This run uses the IHP SG13G2 PDK with a modified .lib file. The gates' delay, capacitance and power values were changed, so the results differ from those of the original IHP SG13G2. The other PDK files (.lef, .gds, wire RC) are unchanged.

File: src/rtl/uart_loopback_engine_if.sv
// Handshake bundle between the UART rx/tx ports and the loopback engine.
// The engine uses the slave modport; whatever drives the UART side uses master.
interface uart_loopback_engine_if #(
  parameter int DBIT = 8
);
  logic            rx_done_tick;
  logic [DBIT-1:0] r_data;
  logic            tx_ready;
  logic [1:0]      mode;
  logic [DBIT-1:0] w_data;
  logic            tx_start;
  logic            fifo_full;
  logic            fifo_empty;
  logic [7:0]      drop_count;
  logic [15:0]     tx_count;

  modport master (
    output rx_done_tick, r_data, tx_ready, mode,
    input  w_data, tx_start, fifo_full, fifo_empty, drop_count, tx_count
  );

  modport slave (
    input  rx_done_tick, r_data, tx_ready, mode,
    output w_data, tx_start, fifo_full, fifo_empty, drop_count, tx_count
  );
endinterface

File: src/rtl/uart_loopback_engine.sv
// Transforms each received UART word by mode, buffers it in a FIFO and
// drains the FIFO into the UART transmitter via the tx_ready/tx_start handshake.
module uart_loopback_engine #(
  parameter int DBIT   = 8,
  parameter int ADDR_W = 4,
  parameter int INC    = 1
) (
  input  logic                    clk,
  input  logic                    reset,
  uart_loopback_engine_if.slave   bus
);

  localparam int DEPTH = 2 ** ADDR_W;
  localparam logic [1:0] GUARD_LAST = 2'd3;

  typedef enum logic [1:0] {IDLE, START, BUSY_WAIT, DONE_WAIT} state_t;

  function automatic logic [DBIT-1:0] xform(input logic [1:0] m, input logic [DBIT-1:0] d);
    logic [DBIT-1:0] r;
    r = d;
    case (m)
      2'b00: r = d;
      2'b01: r = d + DBIT'(INC);
      2'b10: r = ~d;
      default: for (int i = 0; i < DBIT; i++) r[i] = d[DBIT-1-i];
    endcase
    return r;
  endfunction

  logic [DBIT-1:0]   mem [DEPTH];
  logic [ADDR_W-1:0] wr_ptr_q, rd_ptr_q;
  logic [ADDR_W:0]   count_q, count_d;
  logic              full_q, empty_q;
  logic [DBIT-1:0]   w_data_q;
  logic              tx_start_q;
  logic [7:0]        drop_q;
  logic [15:0]       tx_cnt_q;
  logic [1:0]        guard_q;
  state_t            state_q;
  logic              push, pop;

  // Full is judged on registered state, so a push while full is lost even if a pop frees a slot.
  always_comb begin
    push    = bus.rx_done_tick && !full_q;
    pop     = (state_q == IDLE) && !empty_q && bus.tx_ready;
    count_d = count_q;
    case ({push, pop})
      2'b10:   count_d = count_q + 1'b1;
      2'b01:   count_d = count_q - 1'b1;
      default: count_d = count_q;
    endcase
  end

  always_ff @(posedge clk) begin
    if (push) mem[wr_ptr_q] <= xform(bus.mode, bus.r_data);
  end

  always_ff @(posedge clk) begin
    if (reset) begin
      state_q    <= IDLE;
      wr_ptr_q   <= '0;
      rd_ptr_q   <= '0;
      count_q    <= '0;
      full_q     <= 1'b0;
      empty_q    <= 1'b1;
      w_data_q   <= '0;
      tx_start_q <= 1'b0;
      drop_q     <= '0;
      tx_cnt_q   <= '0;
      guard_q    <= '0;
    end else begin
      if (push) wr_ptr_q <= wr_ptr_q + 1'b1;
      count_q <= count_d;
      full_q  <= (count_d == (ADDR_W+1)'(DEPTH));
      empty_q <= (count_d == '0);
      if (bus.rx_done_tick && full_q && drop_q != 8'hFF) drop_q <= drop_q + 8'd1;

      tx_start_q <= 1'b0;
      case (state_q)
        IDLE: begin
          if (pop) begin
            w_data_q   <= mem[rd_ptr_q];
            rd_ptr_q   <= rd_ptr_q + 1'b1;
            tx_start_q <= 1'b1;
            state_q    <= START;
          end
        end
        START: begin
          tx_cnt_q <= tx_cnt_q + 16'd1;
          guard_q  <= '0;
          state_q  <= BUSY_WAIT;
        end
        BUSY_WAIT: begin
          // A transmitter that never drops tx_ready missed the start; give up after 4 cycles.
          if (!bus.tx_ready)           state_q <= DONE_WAIT;
          else if (guard_q == GUARD_LAST) state_q <= IDLE;
          else                         guard_q <= guard_q + 2'd1;
        end
        DONE_WAIT: begin
          if (bus.tx_ready) state_q <= IDLE;
        end
        default: state_q <= IDLE;
      endcase
    end
  end

  assign bus.w_data     = w_data_q;
  assign bus.tx_start   = tx_start_q;
  assign bus.fifo_full  = full_q;
  assign bus.fifo_empty = empty_q;
  assign bus.drop_count = drop_q;
  assign bus.tx_count   = tx_cnt_q;

endmodule

File: src/flat_wrapper.sv
// flat-port wrapper written by rule: the top's interface ports become plain ports
module uart_loopback_engine_flat 
#(
  parameter int DBIT   = 8,
  parameter int ADDR_W = 4,
  parameter int INC    = 1
)
  (clk, reset, bus_rx_done_tick, bus_r_data, bus_tx_ready, bus_mode, bus_w_data, bus_tx_start, bus_fifo_full, bus_fifo_empty, bus_drop_count, bus_tx_count);
  uart_loopback_engine_if #(.DBIT(DBIT)) bus_i ();
  input  logic clk;
  input  logic reset;
  input wire logic [$bits(bus_i.rx_done_tick)-1:0] bus_rx_done_tick;
  input wire logic [$bits(bus_i.r_data)-1:0] bus_r_data;
  input wire logic [$bits(bus_i.tx_ready)-1:0] bus_tx_ready;
  input wire logic [$bits(bus_i.mode)-1:0] bus_mode;
  output wire logic [$bits(bus_i.w_data)-1:0] bus_w_data;
  output wire logic [$bits(bus_i.tx_start)-1:0] bus_tx_start;
  output wire logic [$bits(bus_i.fifo_full)-1:0] bus_fifo_full;
  output wire logic [$bits(bus_i.fifo_empty)-1:0] bus_fifo_empty;
  output wire logic [$bits(bus_i.drop_count)-1:0] bus_drop_count;
  output wire logic [$bits(bus_i.tx_count)-1:0] bus_tx_count;
  assign bus_i.rx_done_tick = bus_rx_done_tick;
  assign bus_i.r_data = bus_r_data;
  assign bus_i.tx_ready = bus_tx_ready;
  assign bus_i.mode = bus_mode;
  assign bus_w_data = bus_i.w_data;
  assign bus_tx_start = bus_i.tx_start;
  assign bus_fifo_full = bus_i.fifo_full;
  assign bus_fifo_empty = bus_i.fifo_empty;
  assign bus_drop_count = bus_i.drop_count;
  assign bus_tx_count = bus_i.tx_count;
  uart_loopback_engine #(.DBIT(DBIT), .ADDR_W(ADDR_W), .INC(INC)) u_core (.clk(clk), .reset(reset), .bus(bus_i));
endmodule
File: config.mk
export PLATFORM = ihp-sg13g2
export DESIGN_NAME = uart_loopback_engine_flat
export DESIGN_NICKNAME = d
export VERILOG_FILES = /design/src/rtl/uart_loopback_engine_if.sv /design/src/rtl/uart_loopback_engine.sv /design/src/flat_wrapper.sv
export SDC_FILE = /design/constraint.sdc
export NUM_CORES = 1
export LEC_CHECK = 0
export BUFFER_PORTS_ARGS = -buffer_cell sg13g2_buf_1
export CAP_MARGIN = 30
export CORE_MARGIN = 22
export CORE_UTILIZATION = 60
export DETAILED_ROUTE_END_ITERATION = 16
export LIB_FILES = /design/modified/sg13g2_stdcell_typ_1p20V_25C.lib
export PLACE_DENSITY = 0.83
export SLEW_MARGIN = 10
export SYNTH_ARGS = -nofsm -noshare
export SYNTH_HDL_FRONTEND = slang
export SYNTH_SLANG_ARGS = --single-unit
File: constraint.sdc
create_clock -name clk -period 1.1 [get_ports clk]
set_input_delay 0.055 -clock clk [delete_from_list [all_inputs] [get_ports clk]]
set_output_delay 0.055 -clock clk [all_outputs]
set_load 0.005 [all_outputs]
File: ihp-sg13g2_excerpts/config.mk
# Excerpt of ihp-sg13g2/config.mk
# The design's config.mk overrides what is set with ?=.
export DONT_USE_CELLS += \
sg13g2_lgcp_1 \
sg13g2_sighold \
sg13g2_slgcp_1 \
sg13g2_dfrbp_2
export MIN_ROUTING_LAYER    ?= Metal2
export MAX_ROUTING_LAYER    ?= Metal5
File: ihp-sg13g2_excerpts/tech.lef
# Excerpt of ihp-sg13g2/lef/sg13g2_tech.lef
LAYER Metal1
  TYPE ROUTING ;
  DIRECTION HORIZONTAL ;
  PITCH 0.42 ;
  WIDTH 0.16 ;
END Metal1
LAYER Metal2
  TYPE ROUTING ;
  DIRECTION VERTICAL ;
  PITCH 0.48 ;
  WIDTH 0.20 ;
END Metal2
LAYER Metal3
  TYPE ROUTING ;
  DIRECTION HORIZONTAL ;
  PITCH 0.42 ;
  WIDTH 0.20 ;
END Metal3
LAYER Metal4
  TYPE ROUTING ;
  DIRECTION VERTICAL ;
  PITCH 0.48 ;
  WIDTH 0.20 ;
END Metal4
LAYER Metal5
  TYPE ROUTING ;
  DIRECTION HORIZONTAL ;
  PITCH 0.42 ;
  WIDTH 0.20 ;
END Metal5
# Excerpt of ihp-sg13g2/lef/sg13g2_stdcell.lef
SITE CoreSite
  CLASS CORE ;
  SIZE 0.48 BY 3.78 ;
END CoreSite
File: ihp-sg13g2_excerpts/setRC.tcl
# Excerpt of ihp-sg13g2/setRC.tcl
# kohm/um and pF/um, for estimates until the routed wires are extracted.
set_layer_rc -layer Metal2 -resistance 2.53519E-03 -capacitance 1.69121E-04
set_layer_rc -layer Metal3 -resistance 1.54329E-03 -capacitance 1.82832E-04
set_layer_rc -layer Metal4 -resistance 6.31424E-04 -capacitance 1.66454E-04
set_layer_rc -layer Metal5 -resistance 6.84051E-04 -capacitance 8.57431E-05
set_wire_rc -signal -resistance 2.07259E-03 -capacitance 1.73072E-04
set_wire_rc -clock -resistance 2.48603E-03 -capacitance 1.44812E-04
File: ihp-sg13g2_excerpts/modified/cells.lib
/* modified .lib: these are not the original PDK's values */
/* Excerpt of the modified library that the flow read. Cells: for some kinds of gate, the type with
   the most instances after synthesis of run 1. Some cells of the worst setup path after synthesis
   of run 1 are included. Some of that path's arcs have their delay table, with only the index
   points near the path's slews and loads. Of an arc's conditions, only those that set its delay on
   the path are kept. The other tables are samples, cut to their first index points. Other cells,
   attributes and tables are omitted. */
/* /design/modified/sg13g2_stdcell_typ_1p20V_25C.lib (modified) */
library (sg13g2_stdcell_typ_1p20V_25C) {
  delay_model : table_lookup;
  capacitive_load_unit (1,pf);
  leakage_power_unit : "1pW";
  time_unit : "1ns";
  voltage_unit : "1V";
  nom_voltage : 1.2;
  power_lut_template (POWER_7x7ds1) {
    variable_1 : input_transition_time;
    variable_2 : total_output_net_capacitance;
  }
  lu_table_template (TIMING_DELAY_7x7ds1) {
    variable_1 : input_net_transition;
    variable_2 : total_output_net_capacitance;
  }
  power_lut_template (passive_POWER_7x1ds1) {
    variable_1 : input_transition_time;
  }
  cell (sg13g2_a21oi_1) {
    area : 9.072;
    cell_leakage_power : 57.2385;
    pin (Y) {
      direction : "output";
      function : "!((A1*A2)+B1)";
      timing () {
        related_pin : "A1";
        timing_sense : negative_unate;
        timing_type : combinational;
        cell_rise (TIMING_DELAY_7x7ds1) {
          index_1 ("0.0186, 0.0966, 0.174");
          index_2 ("0.001, 0.0234, 0.039");
          values ( \
            "0.0286152, 0.109009, 0.163929", \
            "0.0443152, 0.128809, 0.183988", \
            "0.0529093, 0.145456, 0.201337" \
          );
        }
      }
    }
    pin (A1) {
      direction : "input";
      capacitance : 0.00385782;
    }
    pin (A2) {
      direction : "input";
      capacitance : 0.00390335;
    }
    pin (B1) {
      direction : "input";
      capacitance : 0.00368421;
    }
  }
  cell (sg13g2_and2_1) {
    area : 9.072;
    cell_leakage_power : 133.482;
    pin (X) {
      direction : "output";
      function : "(A*B)";
      timing () {
        related_pin : "A";
        timing_sense : positive_unate;
        timing_type : combinational;
        cell_rise (TIMING_DELAY_7x7ds1) {
          index_1 ("0.0186, 0.0966");
          index_2 ("0.001, 0.0234");
          values ( \
            "0.0503861, 0.102662", \
            "0.0748503, 0.127866" \
          );
        }
      }
    }
    pin (A) {
      direction : "input";
      capacitance : 0.00256799;
    }
    pin (B) {
      direction : "input";
      capacitance : 0.00256148;
    }
  }
  cell (sg13g2_buf_1) {
    area : 7.2576;
    cell_leakage_power : 87.1504;
    pin (X) {
      direction : "output";
      function : "A";
    }
    pin (A) {
      direction : "input";
      capacitance : 0.00312348;
    }
  }
  cell (sg13g2_buf_16) {
    area : 45.36;
    pin (X) {
      direction : "output";
      function : "A";
      timing () {
        related_pin : "A";
        timing_sense : positive_unate;
        timing_type : combinational;
        cell_fall (TIMING_DELAY_7x7ds1) {
          index_1 ("0.0186, 0.0966, 0.174");
          index_2 ("0.001, 0.3744");
          values ( \
            "0.0309302, 0.0634844", \
            "0.0490769, 0.0822651", \
            "0.0611255, 0.0953143" \
          );
        }
      }
    }
    pin (A) {
      direction : "input";
      capacitance : 0.0235289;
    }
  }
  cell (sg13g2_dfrbpq_1) {
    area : 48.9888;
    cell_leakage_power : 336.941;
    pin (Q) {
      direction : "output";
      function : "IQ";
      timing () {
        related_pin : "CLK";
        timing_sense : non_unate;
        timing_type : rising_edge;
        cell_fall (TIMING_DELAY_7x7ds1) {
          index_1 ("0.0186, 0.0966, 0.174");
          index_2 ("0.001, 0.0234, 0.039");
          values ( \
            "0.146571, 0.198662, 0.231544", \
            "0.182299, 0.23451, 0.267523", \
            "0.206318, 0.258502, 0.291478" \
          );
        }
      }
    }
    pin (CLK) {
      direction : "input";
      capacitance : 0.00290816;
      internal_power () {
        rise_power (passive_POWER_7x1ds1) {
          index_1 ("0.0186, 0.0966");
          values ( \
            "0.0140294, 0.0135388" \
          );
        }
      }
    }
    pin (D) {
      direction : "input";
      capacitance : 0.0014906;
    }
    pin (RESET_B) {
      direction : "input";
      capacitance : 0.00534099;
    }
    ff (IQ,IQN) {
      clear : "RESET_B'";
      clocked_on : "CLK";
      next_state : "D";
    }
  }
  cell (sg13g2_inv_1) {
    area : 5.4432;
    cell_leakage_power : 61.1131;
    pin (Y) {
      direction : "output";
      function : "!(A)";
      timing () {
        related_pin : "A";
        timing_sense : negative_unate;
        timing_type : combinational;
        cell_rise (TIMING_DELAY_7x7ds1) {
          index_1 ("0.0186, 0.0966, 0.174");
          index_2 ("0.001, 0.0234, 0.039");
          values ( \
            "0.0172743, 0.0713134, 0.107635", \
            "0.0334601, 0.106998, 0.144767", \
            "0.0415458, 0.135265, 0.177439" \
          );
        }
      }
    }
    pin (A) {
      direction : "input";
      capacitance : 0.00361299;
    }
  }
  cell (sg13g2_mux2_1) {
    area : 18.144;
    cell_leakage_power : 174.901;
    pin (X) {
      direction : "output";
      function : "(!S*A0)+(S*A1)";
      timing () {
        related_pin : "S";
        timing_sense : negative_unate;
        timing_type : combinational;
        when : "(A0 * !A1)";
        cell_fall (TIMING_DELAY_7x7ds1) {
          index_1 ("0.0186, 0.0966, 0.174");
          index_2 ("0.001, 0.0234");
          values ( \
            "0.0720756, 0.106436", \
            "0.0894358, 0.123758", \
            "0.100498, 0.13476" \
          );
        }
      }
      internal_power () {
        related_pin : "S";
        rise_power (POWER_7x7ds1) {
          index_1 ("0.0186, 0.0966, 0.174");
          index_2 ("0.001, 0.0234, 0.039");
          values ( \
            "0.00853216, 0.00888993, 0.00891578", \
            "0.0084463, 0.00878593, 0.00884082", \
            "0.00841698, 0.00869005, 0.00874795" \
          );
        }
      }
    }
    pin (A0) {
      direction : "input";
      capacitance : 0.00322544;
    }
    pin (A1) {
      direction : "input";
      capacitance : 0.00334615;
    }
    pin (S) {
      direction : "input";
      capacitance : 0.00585836;
    }
  }
  cell (sg13g2_nand2_1) {
    area : 7.2576;
    cell_leakage_power : 63.3716;
    pin (Y) {
      direction : "output";
      function : "!(A*B)";
    }
    pin (A) {
      direction : "input";
      capacitance : 0.00380943;
    }
    pin (B) {
      direction : "input";
      capacitance : 0.00393112;
    }
  }
  cell (sg13g2_nand4_1) {
    area : 10.8864;
    pin (Y) {
      direction : "output";
      function : "!(A*B*C*D)";
      timing () {
        related_pin : "C";
        timing_sense : negative_unate;
        timing_type : combinational;
        cell_fall (TIMING_DELAY_7x7ds1) {
          index_1 ("0.174, 0.3294, 0.6408");
          index_2 ("0.001, 0.0234");
          values ( \
            "0.0724302, 0.18477", \
            "0.0880498, 0.212395", \
            "0.109058, 0.259488" \
          );
        }
      }
    }
    pin (A) {
      direction : "input";
      capacitance : 0.00378976;
    }
    pin (B) {
      direction : "input";
      capacitance : 0.00397365;
    }
    pin (C) {
      direction : "input";
      capacitance : 0.00399837;
    }
    pin (D) {
      direction : "input";
      capacitance : 0.00395913;
    }
  }
  cell (sg13g2_nor2_1) {
    area : 7.2576;
    cell_leakage_power : 65.5096;
    pin (Y) {
      direction : "output";
      function : "!(A+B)";
      internal_power () {
        related_pin : "B";
        rise_power (POWER_7x7ds1) {
          index_1 ("0.0186, 0.0966, 0.174");
          index_2 ("0.001, 0.0234, 0.039");
          values ( \
            "0.00197527, 0.00234472, 0.00234694", \
            "0.0019015, 0.00212074, 0.00215215", \
            "0.00203776, 0.00210118, 0.00211801" \
          );
        }
      }
    }
    pin (A) {
      direction : "input";
      capacitance : 0.00425695;
    }
    pin (B) {
      direction : "input";
      capacitance : 0.00408668;
    }
  }
  cell (sg13g2_nor4_2) {
    area : 21.7728;
    pin (Y) {
      direction : "output";
      function : "!(A+B+C+D)";
      timing () {
        related_pin : "C";
        timing_sense : negative_unate;
        timing_type : combinational;
        cell_rise (TIMING_DELAY_7x7ds1) {
          index_1 ("0.0186, 0.0966, 0.174");
          index_2 ("0.001, 0.0468");
          values ( \
            "0.0622129, 0.249224", \
            "0.0783122, 0.266988", \
            "0.0891344, 0.283504" \
          );
        }
      }
    }
    pin (A) {
      direction : "input";
      capacitance : 0.00806243;
    }
    pin (B) {
      direction : "input";
      capacitance : 0.00800402;
    }
    pin (C) {
      direction : "input";
      capacitance : 0.00794088;
    }
    pin (D) {
      direction : "input";
      capacitance : 0.00774756;
    }
  }
  cell (sg13g2_o21ai_1) {
    area : 9.072;
    cell_leakage_power : 86.1152;
    pin (Y) {
      direction : "output";
      function : "!((A1+A2)*B1)";
      timing () {
        related_pin : "A1";
        timing_sense : negative_unate;
        timing_type : combinational;
        cell_rise (TIMING_DELAY_7x7ds1) {
          index_1 ("0.0186, 0.0966");
          index_2 ("0.001, 0.0234");
          values ( \
            "0.0541416, 0.181138", \
            "0.0772321, 0.207386" \
          );
        }
      }
    }
    pin (A1) {
      direction : "input";
      capacitance : 0.00306811;
    }
    pin (A2) {
      direction : "input";
      capacitance : 0.00303995;
    }
    pin (B1) {
      direction : "input";
      capacitance : 0.00292076;
    }
  }
  cell (sg13g2_or2_1) {
    area : 9.072;
    cell_leakage_power : 79.2775;
    pin (X) {
      direction : "output";
      function : "(A+B)";
      timing () {
        related_pin : "A";
        timing_sense : positive_unate;
        timing_type : combinational;
        cell_rise (TIMING_DELAY_7x7ds1) {
          index_1 ("0.0186, 0.0966");
          index_2 ("0.001, 0.0234, 0.039");
          values ( \
            "0.0535484, 0.116224, 0.157485", \
            "0.0888539, 0.152027, 0.193338" \
          );
        }
      }
    }
    pin (A) {
      direction : "input";
      capacitance : 0.0025675;
    }
    pin (B) {
      direction : "input";
      capacitance : 0.002389;
    }
  }
  cell (sg13g2_tiehi) {
    area : 7.2576;
    cell_leakage_power : 53.4208;
    pin (L_HI) {
      direction : "output";
      function : "1";
    }
  }
  cell (sg13g2_xor2_1) {
    area : 14.5152;
    cell_leakage_power : 97.953;
    pin (X) {
      direction : "output";
      function : "(A^B)";
      timing () {
        related_pin : "A";
        timing_sense : non_unate;
        timing_type : combinational;
        cell_rise (TIMING_DELAY_7x7ds1) {
          index_1 ("0.0186, 0.0966");
          index_2 ("0.001, 0.0234, 0.039");
          values ( \
            "0.0422829, 0.13728, 0.202344", \
            "0.0628845, 0.161112, 0.226387" \
          );
        }
      }
    }
    pin (A) {
      direction : "input";
      capacitance : 0.00586018;
    }
    pin (B) {
      direction : "input";
      capacitance : 0.00523832;
    }
  }
}
The following results are with the modified .lib, not the original.
### Word level (Yosys, flattened, before mapping)

Memories as Yosys holds them, arrays and structs flattened. A register that Yosys moved wholly into a read port is not among the register bits.
Cells that the tools add are included.

* bits in registers: 44
* memories kept: 1
* RAM bits: 128
* output and inout bits: 35
* word-level logic and storage cells: 65
* input bits: 14

Memory list
* u_core.mem: words 16, width 8, read ports 1, clocked after Yosys merged registers in 1, write ports 1, RTL line uart_loopback_engine.sv:30 `logic [DBIT-1:0] mem [DEPTH];`

* bitwise gates (word level): 2
* equal/unequal tests: 15
* muxes and demuxes: 14
* reduce and logical (&&, ||, !) cells: 15
* add/sub/neg operators: 8

Operator list (number)
* $pmux 8 s3: 1
* $add 16x1->16 const B: 1
* $add 8x1->8 const B: 2
* $mux 2: 6
* $eq 2x2->1 const B: 5
* $pmux 5 s2: 1
* $add 4x1->4 const B: 2
* $mux 8: 1
* $ne 8x8->1 const B: 1
* $not 8->8: 1
* $pmux 2 s4: 1
* $eq 2x1->1 const B: 3
* $ne 2x2->1 const B: 3
* $reduce_and 3->1: 2
* $add 5x1->5 const B: 1
* $eq 5x5->1 const B: 1
* $logic_and 1x1->1: 5
* $logic_not 5->1: 1
* $sub 5x1->5 const B: 1
* $logic_not 2->1: 2
* $pmux 2 s2: 1
* $mux 1: 3
* $ne 3x2->1 const B: 1
* $add 2x1->2 const B: 1
* 6 further kinds: 7

### Logic depth before layout (Yosys ltp)

Gate-level depths: netlist of run 1.

* word-level depth: 6
* gate-level depth with buffers: 9
* gate-level depth less buffers: 5

### Worst setup path after synthesis of run 1

OpenSTA, ideal clock, no wires.

* kind: flip-flop to flip-flop
* start: reg u_core.state_q[1]
* end: reg u_core.tx_cnt_q[15], in the netlist u_core.bus.tx_count[15]
* data arrival time: 0.805 ns
* period minus slack after synthesis: 0.915 ns
* buffers on the path: 1
* data required time: 0.989 ns
* path slack: 0.185 ns
* library setup time: 0.111 ns
* cell stages (with the launch flop): 7
* cells stage by stage: dfrbpq_1 buf_16 nand2b_2 nor4_2 nand4_1 nor2_1 mux2_1

* word-level cells in the longest chain between the ends: 1

RTL lines
* from (decl): RTL line uart_loopback_engine.sv:39 `state_t state_q;`
* from (signal assigned): RTL line uart_loopback_engine.sv:60 `state_q <= IDLE;`
* from (signal assigned): RTL line uart_loopback_engine.sv:85 `state_q <= START;`
* from (signal assigned): RTL line uart_loopback_engine.sv:91 `state_q <= BUSY_WAIT;`
* $eq 2x1->1: RTL line uart_loopback_engine.sv:79 `case (state_q)`
* to (signal assigned): RTL line uart_loopback_engine.sv:89 `tx_cnt_q <= tx_cnt_q + 16'd1;`
* to (decl): RTL line uart_loopback_engine.sv:37 `logic [15:0] tx_cnt_q;`

Every way passes these cells.
A chain may end at the register's enable or synchronous reset.

### Worst setup path in the final report of run 1

* start: reg u_core.wr_ptr_q[0]
* end: mem u_core.mem[3][7]

RTL lines
* from (decl): RTL line uart_loopback_engine.sv:31 `logic [ADDR_W-1:0] wr_ptr_q, rd_ptr_q;`
* from (signal assigned): RTL line uart_loopback_engine.sv:72 `if (push) wr_ptr_q <= wr_ptr_q + 1'b1;`
* to (decl): RTL line uart_loopback_engine.sv:30

Straight into the memory's write port.

### Use of the excerpt's cells after synthesis of run 1

Cells by type
* dfrbpq_1: number 180, total area 8818.0 µm²
* mux2_1: number 98, total area 1778.1 µm²
* nor2_1: number 59, total area 428.2 µm²
* nand2_1: number 55, total area 399.2 µm²
* buf_1: number 54, total area 391.9 µm²
* o21ai_1: number 34, total area 308.4 µm²
* a21oi_1: number 32, total area 290.3 µm²
* inv_1: number 23, total area 125.2 µm²
* xor2_1: number 20, total area 290.3 µm²
* and2_1: number 11, total area 99.8 µm²
* nand4_1: number 10, total area 108.9 µm²
* or2_1: number 4, total area 36.3 µm²
* nor4_2: number 2, total area 43.5 µm²
* buf_16: number 1, total area 45.4 µm²
* tiehi: number 1, total area 7.3 µm²
* types not in the excerpt (17): number 141, total area 2601.8 µm²
* total: number 725, total area 15772.5 µm²

### Worst setup path after synthesis of run 1, arc by arc

OpenSTA, ideal clock, no wires.

* kind: flip-flop to flip-flop
* launch clock arrival: 0.0000 ns

Arc by arc
* dfrbpq_1: timing arc CLK -> Q, transitions rise -> fall, input slew 0.0000 ns, load capacitance 0.0231 pF, arc delay 0.1895 ns
* buf_16: timing arc A -> X, transitions fall -> fall, input slew 0.0740 ns, load capacitance 0.0301 pF, arc delay 0.0464 ns
* nand2b_2: timing arc A_N -> Y, transitions fall -> fall, input slew 0.0115 ns, load capacitance 0.0160 pF, arc delay 0.0678 ns
* nor4_2: timing arc C -> Y, transitions fall -> rise, input slew 0.0430 ns, load capacitance 0.0417 pF, arc delay 0.2341 ns
* nand4_1: timing arc C -> Y, transitions rise -> fall, input slew 0.2739 ns, load capacitance 0.0092 pF, arc delay 0.1262 ns
* nor2_1: timing arc B -> Y, transitions fall -> rise, input slew 0.0922 ns, load capacitance 0.0059 pF, arc delay 0.0603 ns
* mux2_1: timing arc S -> X, transitions rise -> fall, input slew 0.0541 ns, load capacitance 0.0015 pF, arc delay 0.0808 ns

* data arrival time: 0.8049 ns
* data required time: 0.9895 ns
* path slack: 0.1845 ns

The following results are with the modified .lib, not the original.
==> results.md, run 1 <==
- Run status: finished with violations
- Failing checks: max-fanout violations
- Initial DRT Pass Iterations: 4
- Slowest stage delay, CP: 280 ps
- Synth Area per Inst: between 20 and 25 um2
- Synth unique cells: 32
- Antenna violations before repair: 0
- Final Hold Viols: 0
- CP required: 1170 ps
- Minimum clock period: roughly 900 ps
- Max rail drop VDD: approximately 22 mV
- Layout fillers: 1015
- Antenna cell count: 0
- Final hold slack: ~33 ps
- Antenna Nets Post-Route: 0
- RSZ-0062 raised after global routing: no
- Core Box Area: 25700 um2
- Die boundary height: slightly above 200 um
- Drt via density: approximately 5.6
- Worst hold endpoint: u_core.bus.drop_count[0]
- Global-route wire length before repair: slightly above 40000 um
- I/O Buffers: 48
- Fmax: approximately 1100 MHz
- CTS Buffer Depth: 3
- Chip Width: 206 um
- Critical path cell sequence: nor2b_1 -> and2_1 -> buf_1 -> inv_1 -> o21ai_1
- Slew Viols, Final: 0
- Slowest cell on crit path: dfrbpq_1
- Worst Hold Class: in -> reg
- Tapcells: 0
- Syn Inst Count: between 700 and 800
- Dpl cell area: ~18000 um2
- Lkg Pwr: about 0.45 uW
- Path depth of the worst reg2reg path: 5
- Synth Register Bits: 180
- Maxcap violations: 0
- R2r startpoint: u_core.wr_ptr_q[0]
- Total negative slack: 0 ps
- WL/cell: 24.7 um
- Vias in the first global route: roughly 6300
- Final HPWL DP: approximately 19000 um
- Register area share after synthesis: 55.9%
- GRT Metal3 Usage: about 13%
- Post-route cell area: roughly 19000 um2
- Crit end category: flip-flop
- Global route total overflow: 0
- Initial core utilization: around 61%
- Largest net degree at the start of global routing: 17
- Crit path max fanout: 8
- Post-CTS Resized: 0
- Period utilization: around 80%
- Yosys warnings: 1
- WL final: 25500 um
- Area grow syn2layout: 21.6%
- Placer Congestion: 0.516
- Startpoint types: flip-flop
- CTS tree: built
- Slew Limit Headroom: between 80% and 90%
- Metal2 usage: about 21%
- CTS buffer count: 49
- # hold bufs at CTS: 0
- Hold-critical path depth: 3
- H-tree depth: 5
- Fraction of layout cells with a size suffix above 1: 6.60%
- R2R setup slack: ~200 ps
- Clk Latency, worst-skew pair: about 190 ps
- CP Class: reg -> reg
- First DRT Iteration DRCs: approximately 270
- Buffer count from post-CTS setup fixing: 0
- Tightest Pin Transition: 289 ps
- Total track usage: under 10%
- Sequential cell area: approximately 9000 um2
- Worst Skew: 5.40 ps
- Nets: 1035
- Most used routing layer: Metal2
- Area of the multi-input gates: roughly 6300 um2
- Power density cells: 1160 nW/um2
- FP Rows: 42
- Max-fanout violation count: 1
- Post-Syn Area: around 16000 um2
- Ports: 49
- Critical path arrival: between 900 and 1000 ps
- Final setup viols: 0
- Worst R2R End: u_core.mem[3][7]
- CTS root buf: buf_8
- Clock transition at the registers of the reported paths: approximately 10 ps
- DIE AREA: 42500 um2
- # clock sinks: 180
- Via count: 5788
- Hold_sp: bus_rx_done_tick
- DRC Markers: 0
- Metal4 usage: 0.0628%
==> report_power, final <==
part | switching (uW) | total (uW) | internal [uW]
logic | 857 | 1800 | 939
registers | 412 | 13200 | 12800
clock network | 2370 | 7330 | 4960
total | 3640 | 22300 | 18700
==> worst max-delay path, delay by kind of cell (launching register included) <==
family / cells / cell delay [ps]
AND/OR/NAND/NOR: 2 / 290
flip-flops: 1 / 280
buffers and inverters: 2 / 150
AO/OA/AOI/OAI: 1 / 60
==> logic make-up (layout without fill, tap and decap cells) <==
logic type / count (synthesis) / count (layout) / share of synthesized area [%]
AOI/OAI and AO/OA: 78 / 78 / 4.81
xor gates and xnor gates: 33 / 33 / 3.04
buffers and inverters: 83 / 210 / 3.85
DFF: 180 / 180 / 55.9
muxes: 138 / 138 / 20.9
other: 1 / 180 / 0.0460
and+or+nand+nor: 212 / 212 / 11.4
==> routing by layer <==
metal,vias to the layer above,wire [um]
Metal1,3142,-
Metal2,2574,14000
Metal3,72,11100
Metal4,0,336
Metal5,-,0
==> stage by stage <==
step	worst slack, ps	utilization, %	std cells	power (uW)
after CTS	197	74.7	1031	22400
after detailed placement	208	68.5	970	15000
after global placement	236	68.5	970	14900
after global routing	127	74.7	1031	22900
final	196	74.7	1031	22300
after floorplan	185	-	904	14500
==> Yosys cell counts (all sizes together) <==
master / instances / area (um2)
mux4: 40 / 1520
nand3b: 1 / 12.7
a21o: 4 / 50.8
tiehi: 1 / 7.26
nor3: 10 / 90.7
nor2b: 13 / 118
a21oi: 32 / 290
or2: 5 / 47.2
nand2: 55 / 399
xor2: 20 / 290
dfrbpq: 180 / 8820
and3: 1 / 12.7
and2: 11 / 99.8
inv: 23 / 125
nor2: 59 / 428
buf: 60 / 483
nand4: 10 / 109
nand2b: 18 / 169
xnor2: 13 / 189
o21ai: 34 / 308
mux2: 98 / 1780
a22oi: 2 / 21.7
nor4: 3 / 54.4
and4: 4 / 59.9
nand3: 22 / 200
a221oi: 6 / 87.1
==> worst max path at each step <==
stage | start | endpoint | slack, ps
4_1_cts | u_core.bus.tx_count[5] | u_core.bus.tx_count[15] | 200
3_3_place_gp | u_core.wr_ptr_q[1] | u_core.mem[15][3] | 240
3_5_place_dp | u_core.wr_ptr_q[1] | u_core.mem[15][2] | 210
5_1_grt | u_core.wr_ptr_q[0] | u_core.mem[3][7] | 130
6_report | u_core.wr_ptr_q[0] | u_core.mem[3][7] | 200
2_1_floorplan | u_core.state_q[1] | u_core.bus.tx_count[15] | 180
==> layout make-up <==
cell class,instances,area share (%)
Tie cell,180,6.81
Multi-Input combinational cell,461,33.1
Clock buffer,61,8.30
Sequential cell,180,46.0
Inverter,23,0.653
Timing Repair Buffer,126,5.18
==> cell usage in the layout (no fill, tap or decap), types with 4 or more instances in the layout <==
cell type / synthesis / final
a221oi_1: 6 / 6
or2_1: 4 / 4
nand3_1: 22 / 22
nor2_1: 59 / 59
buf_4: 0 / 7
o21ai_1: 34 / 34
nand4_1: 10 / 10
xor2_1: 20 / 20
nand2b_1: 17 / 17
buf_16: 1 / 16
inv_1: 23 / 23
mux4_1: 40 / 40
mux2_1: 98 / 98
buf_1: 54 / 124
and2_1: 11 / 11
nand2_1: 55 / 55
buf_2: 5 / 6
buf_8: 0 / 34
nor2b_1: 13 / 13
nor3_1: 10 / 10
xnor2_1: 13 / 13
a21o_1: 4 / 4
dfrbpq_1: 180 / 180
tiehi: 1 / 180
a21oi_1: 32 / 32
==> sequential cells by signal (all words and copies together), names as in the netlist <==
signal                 cells
u_core.bus.w_data          8
u_core.wr_ptr_q            4
u_core.state_q             2
u_core.bus.fifo_full       1
u_core.rd_ptr_q            4
u_core.count_q             5
u_core.bus.drop_count      8
u_core.guard_q             2
u_core.bus.tx_count       16
u_core.mem               128
u_core.bus.fifo_empty      1
u_core.bus.tx_start        1
Power figures use the tool's default switching activity.
==> run 2: changes to the inputs <==
--- a/config.mk
+++ b/config.mk
@@ -5,13 +5,14 @@
 export SDC_FILE = /design/constraint.sdc
 export NUM_CORES = 1
 export LEC_CHECK = 0
+export ABC_AREA = 1
 export BUFFER_PORTS_ARGS = -buffer_cell sg13g2_buf_1
 export CAP_MARGIN = 30
 export CORE_MARGIN = 22
-export CORE_UTILIZATION = 60
+export CORE_UTILIZATION = 54
 export DETAILED_ROUTE_END_ITERATION = 16
 export LIB_FILES = /design/modified/sg13g2_stdcell_typ_1p20V_25C.lib
-export PLACE_DENSITY = 0.83
+export PLACE_DENSITY = 0.79
 export SLEW_MARGIN = 10
 export SYNTH_ARGS = -nofsm -noshare
 export SYNTH_HDL_FRONTEND = slang
==> constraint.sdc (replaced) <==
create_clock -name clk -period 0.8 [get_ports clk]
set_input_delay 0.04 -clock clk [delete_from_list [all_inputs] [get_ports clk]]
set_output_delay 0.04 -clock clk [all_outputs]
set_load 0.005 [all_outputs]
The following results are with the modified .lib, not the original.
==> results.md, run 2 <==
- Worst Skew: 14.1 ps (+8.70 ps)
- Global-route wire length before repair: 52600 um (+30%)
- # clock sinks: 180 (unchanged)
- Register bank with the most flops: u_core.mem
- Area leader, netlist: dfrbpq_1
- Slew Viols, Final: 0 (unchanged)
- I/O Buffers: 48 (unchanged)
- Share of the synthesized area in the top cell type: 56.4% (+0.47 points)
- Max rail drop VDD: 13.1 mV (-39%)
- Final HPWL DP: 23100 um (+24%)
- CTS tree: built
- Crit end category: flip-flop
- Failing checks: max-fanout violations, negative setup slack
- Top post-synthesis cells by area: dfrbpq_1, mux2_1, nand2_1, a21oi_1, o21ai_1
- Max-fanout violation count: 1 (unchanged)
- Register area share after synthesis: 56.4% (+0.47 points)
- Drt via density: 5.89 (+4.9%)
- Synth Register Bits: 180 (unchanged)
- Largest net degree at the start of global routing: 17 (unchanged)
- Synth Area per Inst: 17.2 um2 (-21%)
- Fmax: 979 MHz (-11%)
- Chip Width: 214 um (+3.9%)
- Post-Layout Cell Count: 1391 (+35%)
- Global route total overflow: 0 (unchanged)
- Antenna cell count: 0 (unchanged)
- Lkg Pwr: 0.497 uW (+10%)
- Syn Inst Count: 907 (+25%)
- WL/cell: 27.3 um (+11%)
- Minimum clock period: 1020 ps (+117 ps)
- Clk Latency, worst-skew pair: 200 ps (about the same)
- Vias in the first global route: 7828 (+24%)
- Yosys warnings: 1 (unchanged)
- Total negative slack: -3890 ps (-3890 ps)
- Period utilization: 128% (+45 points)
- Clock transition at the registers of the reported paths: 10 ps (about the same)
- Startpoint types: flip-flop
- Total track usage: 10.0% (+1.8 points)
- Tot Pwr: 32300 uW (+45%)
- Final Hold Viols: 0 (unchanged)
- Tightest Pin Transition: 200 ps (-89.6 ps)
- Antenna Nets Post-Route: 0 (unchanged)
- Worst Hold Class: in -> reg
- FP Rows: 44 (+4.8%)
- Top FF cell, synth: dfrbpq_1
- Fraction of layout cells with a size suffix above 1: 21.0% (+14 points)
- Synth unique cells: 27 (-16%)
- Run status: finished with violations
- Ports: 49 (unchanged)
- DIE AREA: 45900 um2 (+8.0%)
- Tapcells: 0 (unchanged)
- CP Class: reg -> reg
- Worst setup margin: -221 ps (-417 ps)
- Maxcap violations: 0 (unchanged)
- Initial core utilization: 55.3% (-6.1 points)
- Critical path arrival: 1100 ps (+130 ps)
- Via count: 8191 (+42%)
- H-tree depth: 5 (unchanged)
- Top cells by count, synth: dfrbpq_1, nand2_1, mux2_1
- Crit path max fanout: 5 (-3)
- # hold bufs at CTS: 0 (unchanged)
- First DRT Iteration DRCs: 559 (+110%)
- Final setup viols: 76 (+76)
- Leading cell types in the layout, fill and taps excluded: buf_1, tiehi, dfrbpq_1
- Placed insts: 1280 (+32%)
- Place WS: -157 ps (-365 ps)
- DRC Markers: 0 (unchanged)
- CTS Buffer Depth: 3 (unchanged)
- CTS buffer count: 49 (unchanged)
- Die boundary height: 214 um (+3.9%)
- Placer Congestion: 0.481 (-6.8%)
- Most common cell after layout, fill and taps aside: buf_1
- Max reg flops: 128 (unchanged)
- Count leader, synth: dfrbpq_1
- Nets: 1395 (+35%)
- Area grow syn2layout: 39.4%
- Slew Limit Headroom: 92.0% (+3.6 points)
- CTS root buf: buf_8
- CP required: 880 ps (-290 ps)
- Initial DRT Pass Iterations: 7 (+3)
- Post-Syn Area: 15600 um2 (-0.83%)
- RSZ-0062 raised after global routing: yes
- Antenna violations before repair: 0 (unchanged)
- Core Box Area: 28300 um2 (+10%)
- Power density cells: 1480 nW/um2 (+27%)
- WL final: 38000 um (+49%)
- Fin util: 77.2% (+2.5 points)
-- run 2: cell count changes in the layout (fill, tap and decap cells not counted), moves of 15 or more --
cell     change
buf_2       +64
buf_1       +58
nand2_1     +48
o21ai_1     +44
inv_1       +41
mux4_1      -40
nand2_2     +37
buf_8       +34
a21oi_1     +28
nor2_2      +22
xor2_1      -19
a21oi_2     +18
nand4_1     +16
inv_2       +15
-- run 2: critical path, stage by stage, from the launching register on --
cell and delay [ps]:
dfrbpq_2 170, buf_2 40, nor2_2 60, nor2b_2 100
nand2_2 80, buf_4 50, nand2_2 30, a21oi_2 50
nor3_2 70, buf_2 50, nor2_2 20, xnor2_1 110
nand2_2 60, a21oi_1 40
-- run 2: layer usage --
metal / track usage (%) / wire (um)
Metal2: 26.0 / 20000
Metal3: 14.8 / 14800
Metal4: 0.606 / 3180
Metal5: 0 / 44
-- run 2: through the flow --
step	cell area (um2)	hold slack, ps
floorplan	17000	159
global route	21800	56.2
CTS	21000	36.9
detailed placement	18800	225
global placement	18800	225
finish	21800	65.4
-- run 2: kinds of logic after synthesis --
group,count (synthesis),synth area share [%]
and+or+nand+nor,319,16.5
DFF,180,56.4
AOI/OAI and AO/OA,172,10.4
buffers and inverters,137,5.43
muxes,92,10.7
xor gates and xnor gates,6,0.557
other,1,0.0464
-- run 2: final timing paths --
kind	startpoint	to	slack, ps	cells after the start
worst max-delay path	u_core.state_q[0]	u_core.bus.fifo_empty	-220	13
worst min-delay path	bus_rx_done_tick	u_core.bus.drop_count[6]	70	4
worst min register to register	u_core.mem[8][2]	u_core.mem[8][2]	250	1
worst max register to register	u_core.state_q[0]	u_core.bus.fifo_empty	-220	13
-- run 2: final cells by class --
type                            instances  area [um2]
Clock buffer                           61        1590
Fill cell                            1017        6450
Inverter                               87         559
Multi-Input combinational cell        589        6340
Sequential cell                       180        8830
Tie cell                              180        1310
Timing Repair Buffer                  294        3190
-- run 2: what timing repair did --
action	in CTS	in global routing
setup buffers	38	27
cloned	0	0
pin swaps	36	63
setup endpoints to repair	76	64
resized for setup	87	106
-- run 2: report_power, final --
part / switching (uW) / internal [uW] / total [uW]
Sequential: 454 / 17300 / 17700
Combinational: 2400 / 1960 / 4360
Clock: 3410 / 6820 / 10200
Total: 6260 / 26000 / 32300
==> run 3: changes to the inputs <==
--- a/config.mk
+++ b/config.mk
@@ -8,7 +8,6 @@
 export ABC_AREA = 1
 export BUFFER_PORTS_ARGS = -buffer_cell sg13g2_buf_1
 export CAP_MARGIN = 30
-export CORE_MARGIN = 22
 export CORE_UTILIZATION = 54
 export DETAILED_ROUTE_END_ITERATION = 16
 export LIB_FILES = /design/modified/sg13g2_stdcell_typ_1p20V_25C.lib
The following results are with the modified .lib, not the original.
==> results.md, run 3 (same netlist as run 2, synthesis figures left out) <==
- CTS Buffer Depth: 3 (unchanged)
- Clk pwr share: 32.0% (+0.3 points)
- Worst setup margin: -160 ps (+61.1 ps)
- Worst Hold Class: in -> reg
- FP Rows: 44 (unchanged)
- Switching part of the total: 19.3% (-0.12 points)
- Antenna Nets Post-Route: 0 (unchanged)
- Drt via density: 5.79 (-1.6%)
- Fraction of layout cells with a size suffix above 1: 21.6% (+0.58 points)
- Slew Limit Headroom: 86.9% (-5.2 points)
- Place WS: -146 ps (+11.1 ps)
- RSZ-0062 raised after global routing: yes
- Crit end category: flip-flop
- Die boundary height: 205 um (-4.2%)
- Total track usage: 10.0% (about the same)
- Leading cell types in the layout, fill and taps excluded: buf_1, tiehi, dfrbpq_1
- Period utilization: 120% (-7.6 points)
- Slew Viols, Final: 0 (unchanged)
- Tapcells: 0 (unchanged)
- Most common cell after layout, fill and taps aside: buf_1
- Area grow syn2layout: 39.5% (about the same)
- Fmax: 1040 MHz (+6.4%)
- DIE AREA: 42100 um2 (-8.2%)
- Lkg Pwr: 0.495 uW (-0.39%)
- Worst Skew: 7.44 ps (-6.66 ps)
- Comb pwr share: 12.4% (-1.1 points)
- I/O Buffers: 48 (unchanged)
- Power density cells: 1460 nW/um2 (-1.2%)
- Chip Width: 205 um (-4.2%)
- CP required: 880 ps (about the same)
- Vias in the first global route: 7607 (-2.8%)
- Via count: 8081 (-1.3%)
- Layout fillers: 1038 (+2.1%)
- Nets: 1399 (+0.29%)
- Ports: 49 (unchanged)
- WL/cell: 25.4 um (-7.1%)
- Largest net degree at the start of global routing: 17 (unchanged)
- Run status: finished with violations
- CTS root buf: buf_8
- Global-route wire length before repair: 49200 um (-6.5%)
- Final Hold Viols: 0 (unchanged)
- Clock transition at the registers of the reported paths: 10 ps (about the same)
- Antenna cell count: 0 (unchanged)
- Minimum clock period: 960 ps (-61.1 ps)
- Placed insts: 1295 (+1.2%)
- Final setup viols: 77 (+1.3%)
- Crit path max fanout: 3 (-2)
- Failing checks: max-fanout violations, negative setup slack
- Initial DRT Pass Iterations: 5 (-2)
- Max rail drop VDD: 44.5 mV (+240%)
- First DRT Iteration DRCs: 602 (+7.7%)
- Post-Layout Cell Count: 1395 (+0.29%)
- Startpoint types: flip-flop
- CP Class: reg -> reg
- Max-fanout violation count: 1 (unchanged)
- DRC Markers: 0 (unchanged)
- Max reg flops: 128 (unchanged)
- R2R setup slack: -160 ps (+60 ps)
- Core Box Area: 28300 um2 (unchanged)
- Maxcap violations: 0 (unchanged)
- Initial core utilization: 55.3% (unchanged)
- Int Power: 25800 uW (-1.0%)
- WL final: 35400 um (-6.9%)
- Global route total overflow: 0 (unchanged)
- Sequential Power Share: 55.5% (+0.7 points)
- Clk Latency, worst-skew pair: 200 ps (about the same)
- Tightest Pin Transition: 329 ps (+130 ps)
- # clock sinks: 180 (unchanged)
- CTS buffer count: 49 (unchanged)
- Final HPWL DP: 23100 um (about the same)
- # hold bufs at CTS: 0 (unchanged)
- Register bank with the most flops: u_core.mem
- Fin util: 77.2% (about the same)
- Net Sw Power: 6150 uW (-1.8%)
- Placer Congestion: 0.459 (-4.7%)
- Antenna violations before repair: 0 (unchanged)
- Critical path arrival: 1040 ps (-60 ps)
- H-tree depth: 5 (unchanged)
- CTS tree: built
run 3: changes by cell type in the layout (fill, tap and decap cells not counted), sizes merged:
| cell | previous run | this run |
|---|---|---|
| buf | 355 | 359 |
run 3: cell type report:
type                    instances  area (um2)  area share [%]
flip-flops and latches        180        8840            40.5
multi-input cells             589        6370            29.2
repair buffers                298        3150            14.4
clock buffers                  61        1590            7.29
tie cells                     180        1310            5.99
inverters                      87         568            2.60
run 3: per-layer routing:
layer   global-route usage [%]  wire length [um]  up-vias
Metal5                       0                 1        -
Metal1                       -                 -     3966
Metal3                    15.1             13900      375
Metal4                   0.243              2400        2
Metal2                    25.9             19200     3738
run 3: final timing paths:
kind                                         from                     to  cells after the start
worst min-delay path                 bus_tx_ready      u_core.state_q[1]                      4
worst max-delay path            u_core.state_q[1]  u_core.bus.fifo_empty                     12
worst min register to register   u_core.mem[4][2]       u_core.mem[4][2]                      1
worst max register to register  u_core.state_q[1]  u_core.bus.fifo_empty                     12
run 3: power groups by stage:
stage / Clock (uW) / Sequential (uW) / Combinational [uW]
floorplan: 0 / 17600 / 1960
global placement: 0 / 17700 / 3110
detailed placement: 0 / 17700 / 3200
CTS: 10200 / 17700 / 3430
global route: 10600 / 17800 / 4290
finish: 10200 / 17700 / 3970
run 3: through the flow:
step / cell area, um2 / hold slack [ps] / total power (uW) / TNS, ps
2_1_floorplan: 17000 / 159 / 19600 / -1290
3_3_place_gp: 18900 / 231 / 20800 / -1780
3_5_place_dp: 18900 / 229 / 21000 / -3620
4_1_cts: 20800 / 23.9 / 31300 / -1100
5_1_grt: 21800 / 38.6 / 32700 / -6230
6_report: 21800 / 58.0 / 31900 / -2650
run 3: critical path: stages (launching register included):
cell      delay (ps)
dfrbpq_2         170
buf_1             40
nor2_2            30
nor2b_2           90
nand2_2           50
buf_4             40
buf_1             30
xnor2_1           80
xor2_1            90
a21oi_2           60
nor2b_1           80
nand2_1           50
a21oi_1           50
run 3: repair_timing:
action	in CTS	in global routing
setup endpoints to repair	80	146
resized for setup	49	162
pin swaps	12	47
endpoints found under the hold margin	0	0
setup buffers	14	33
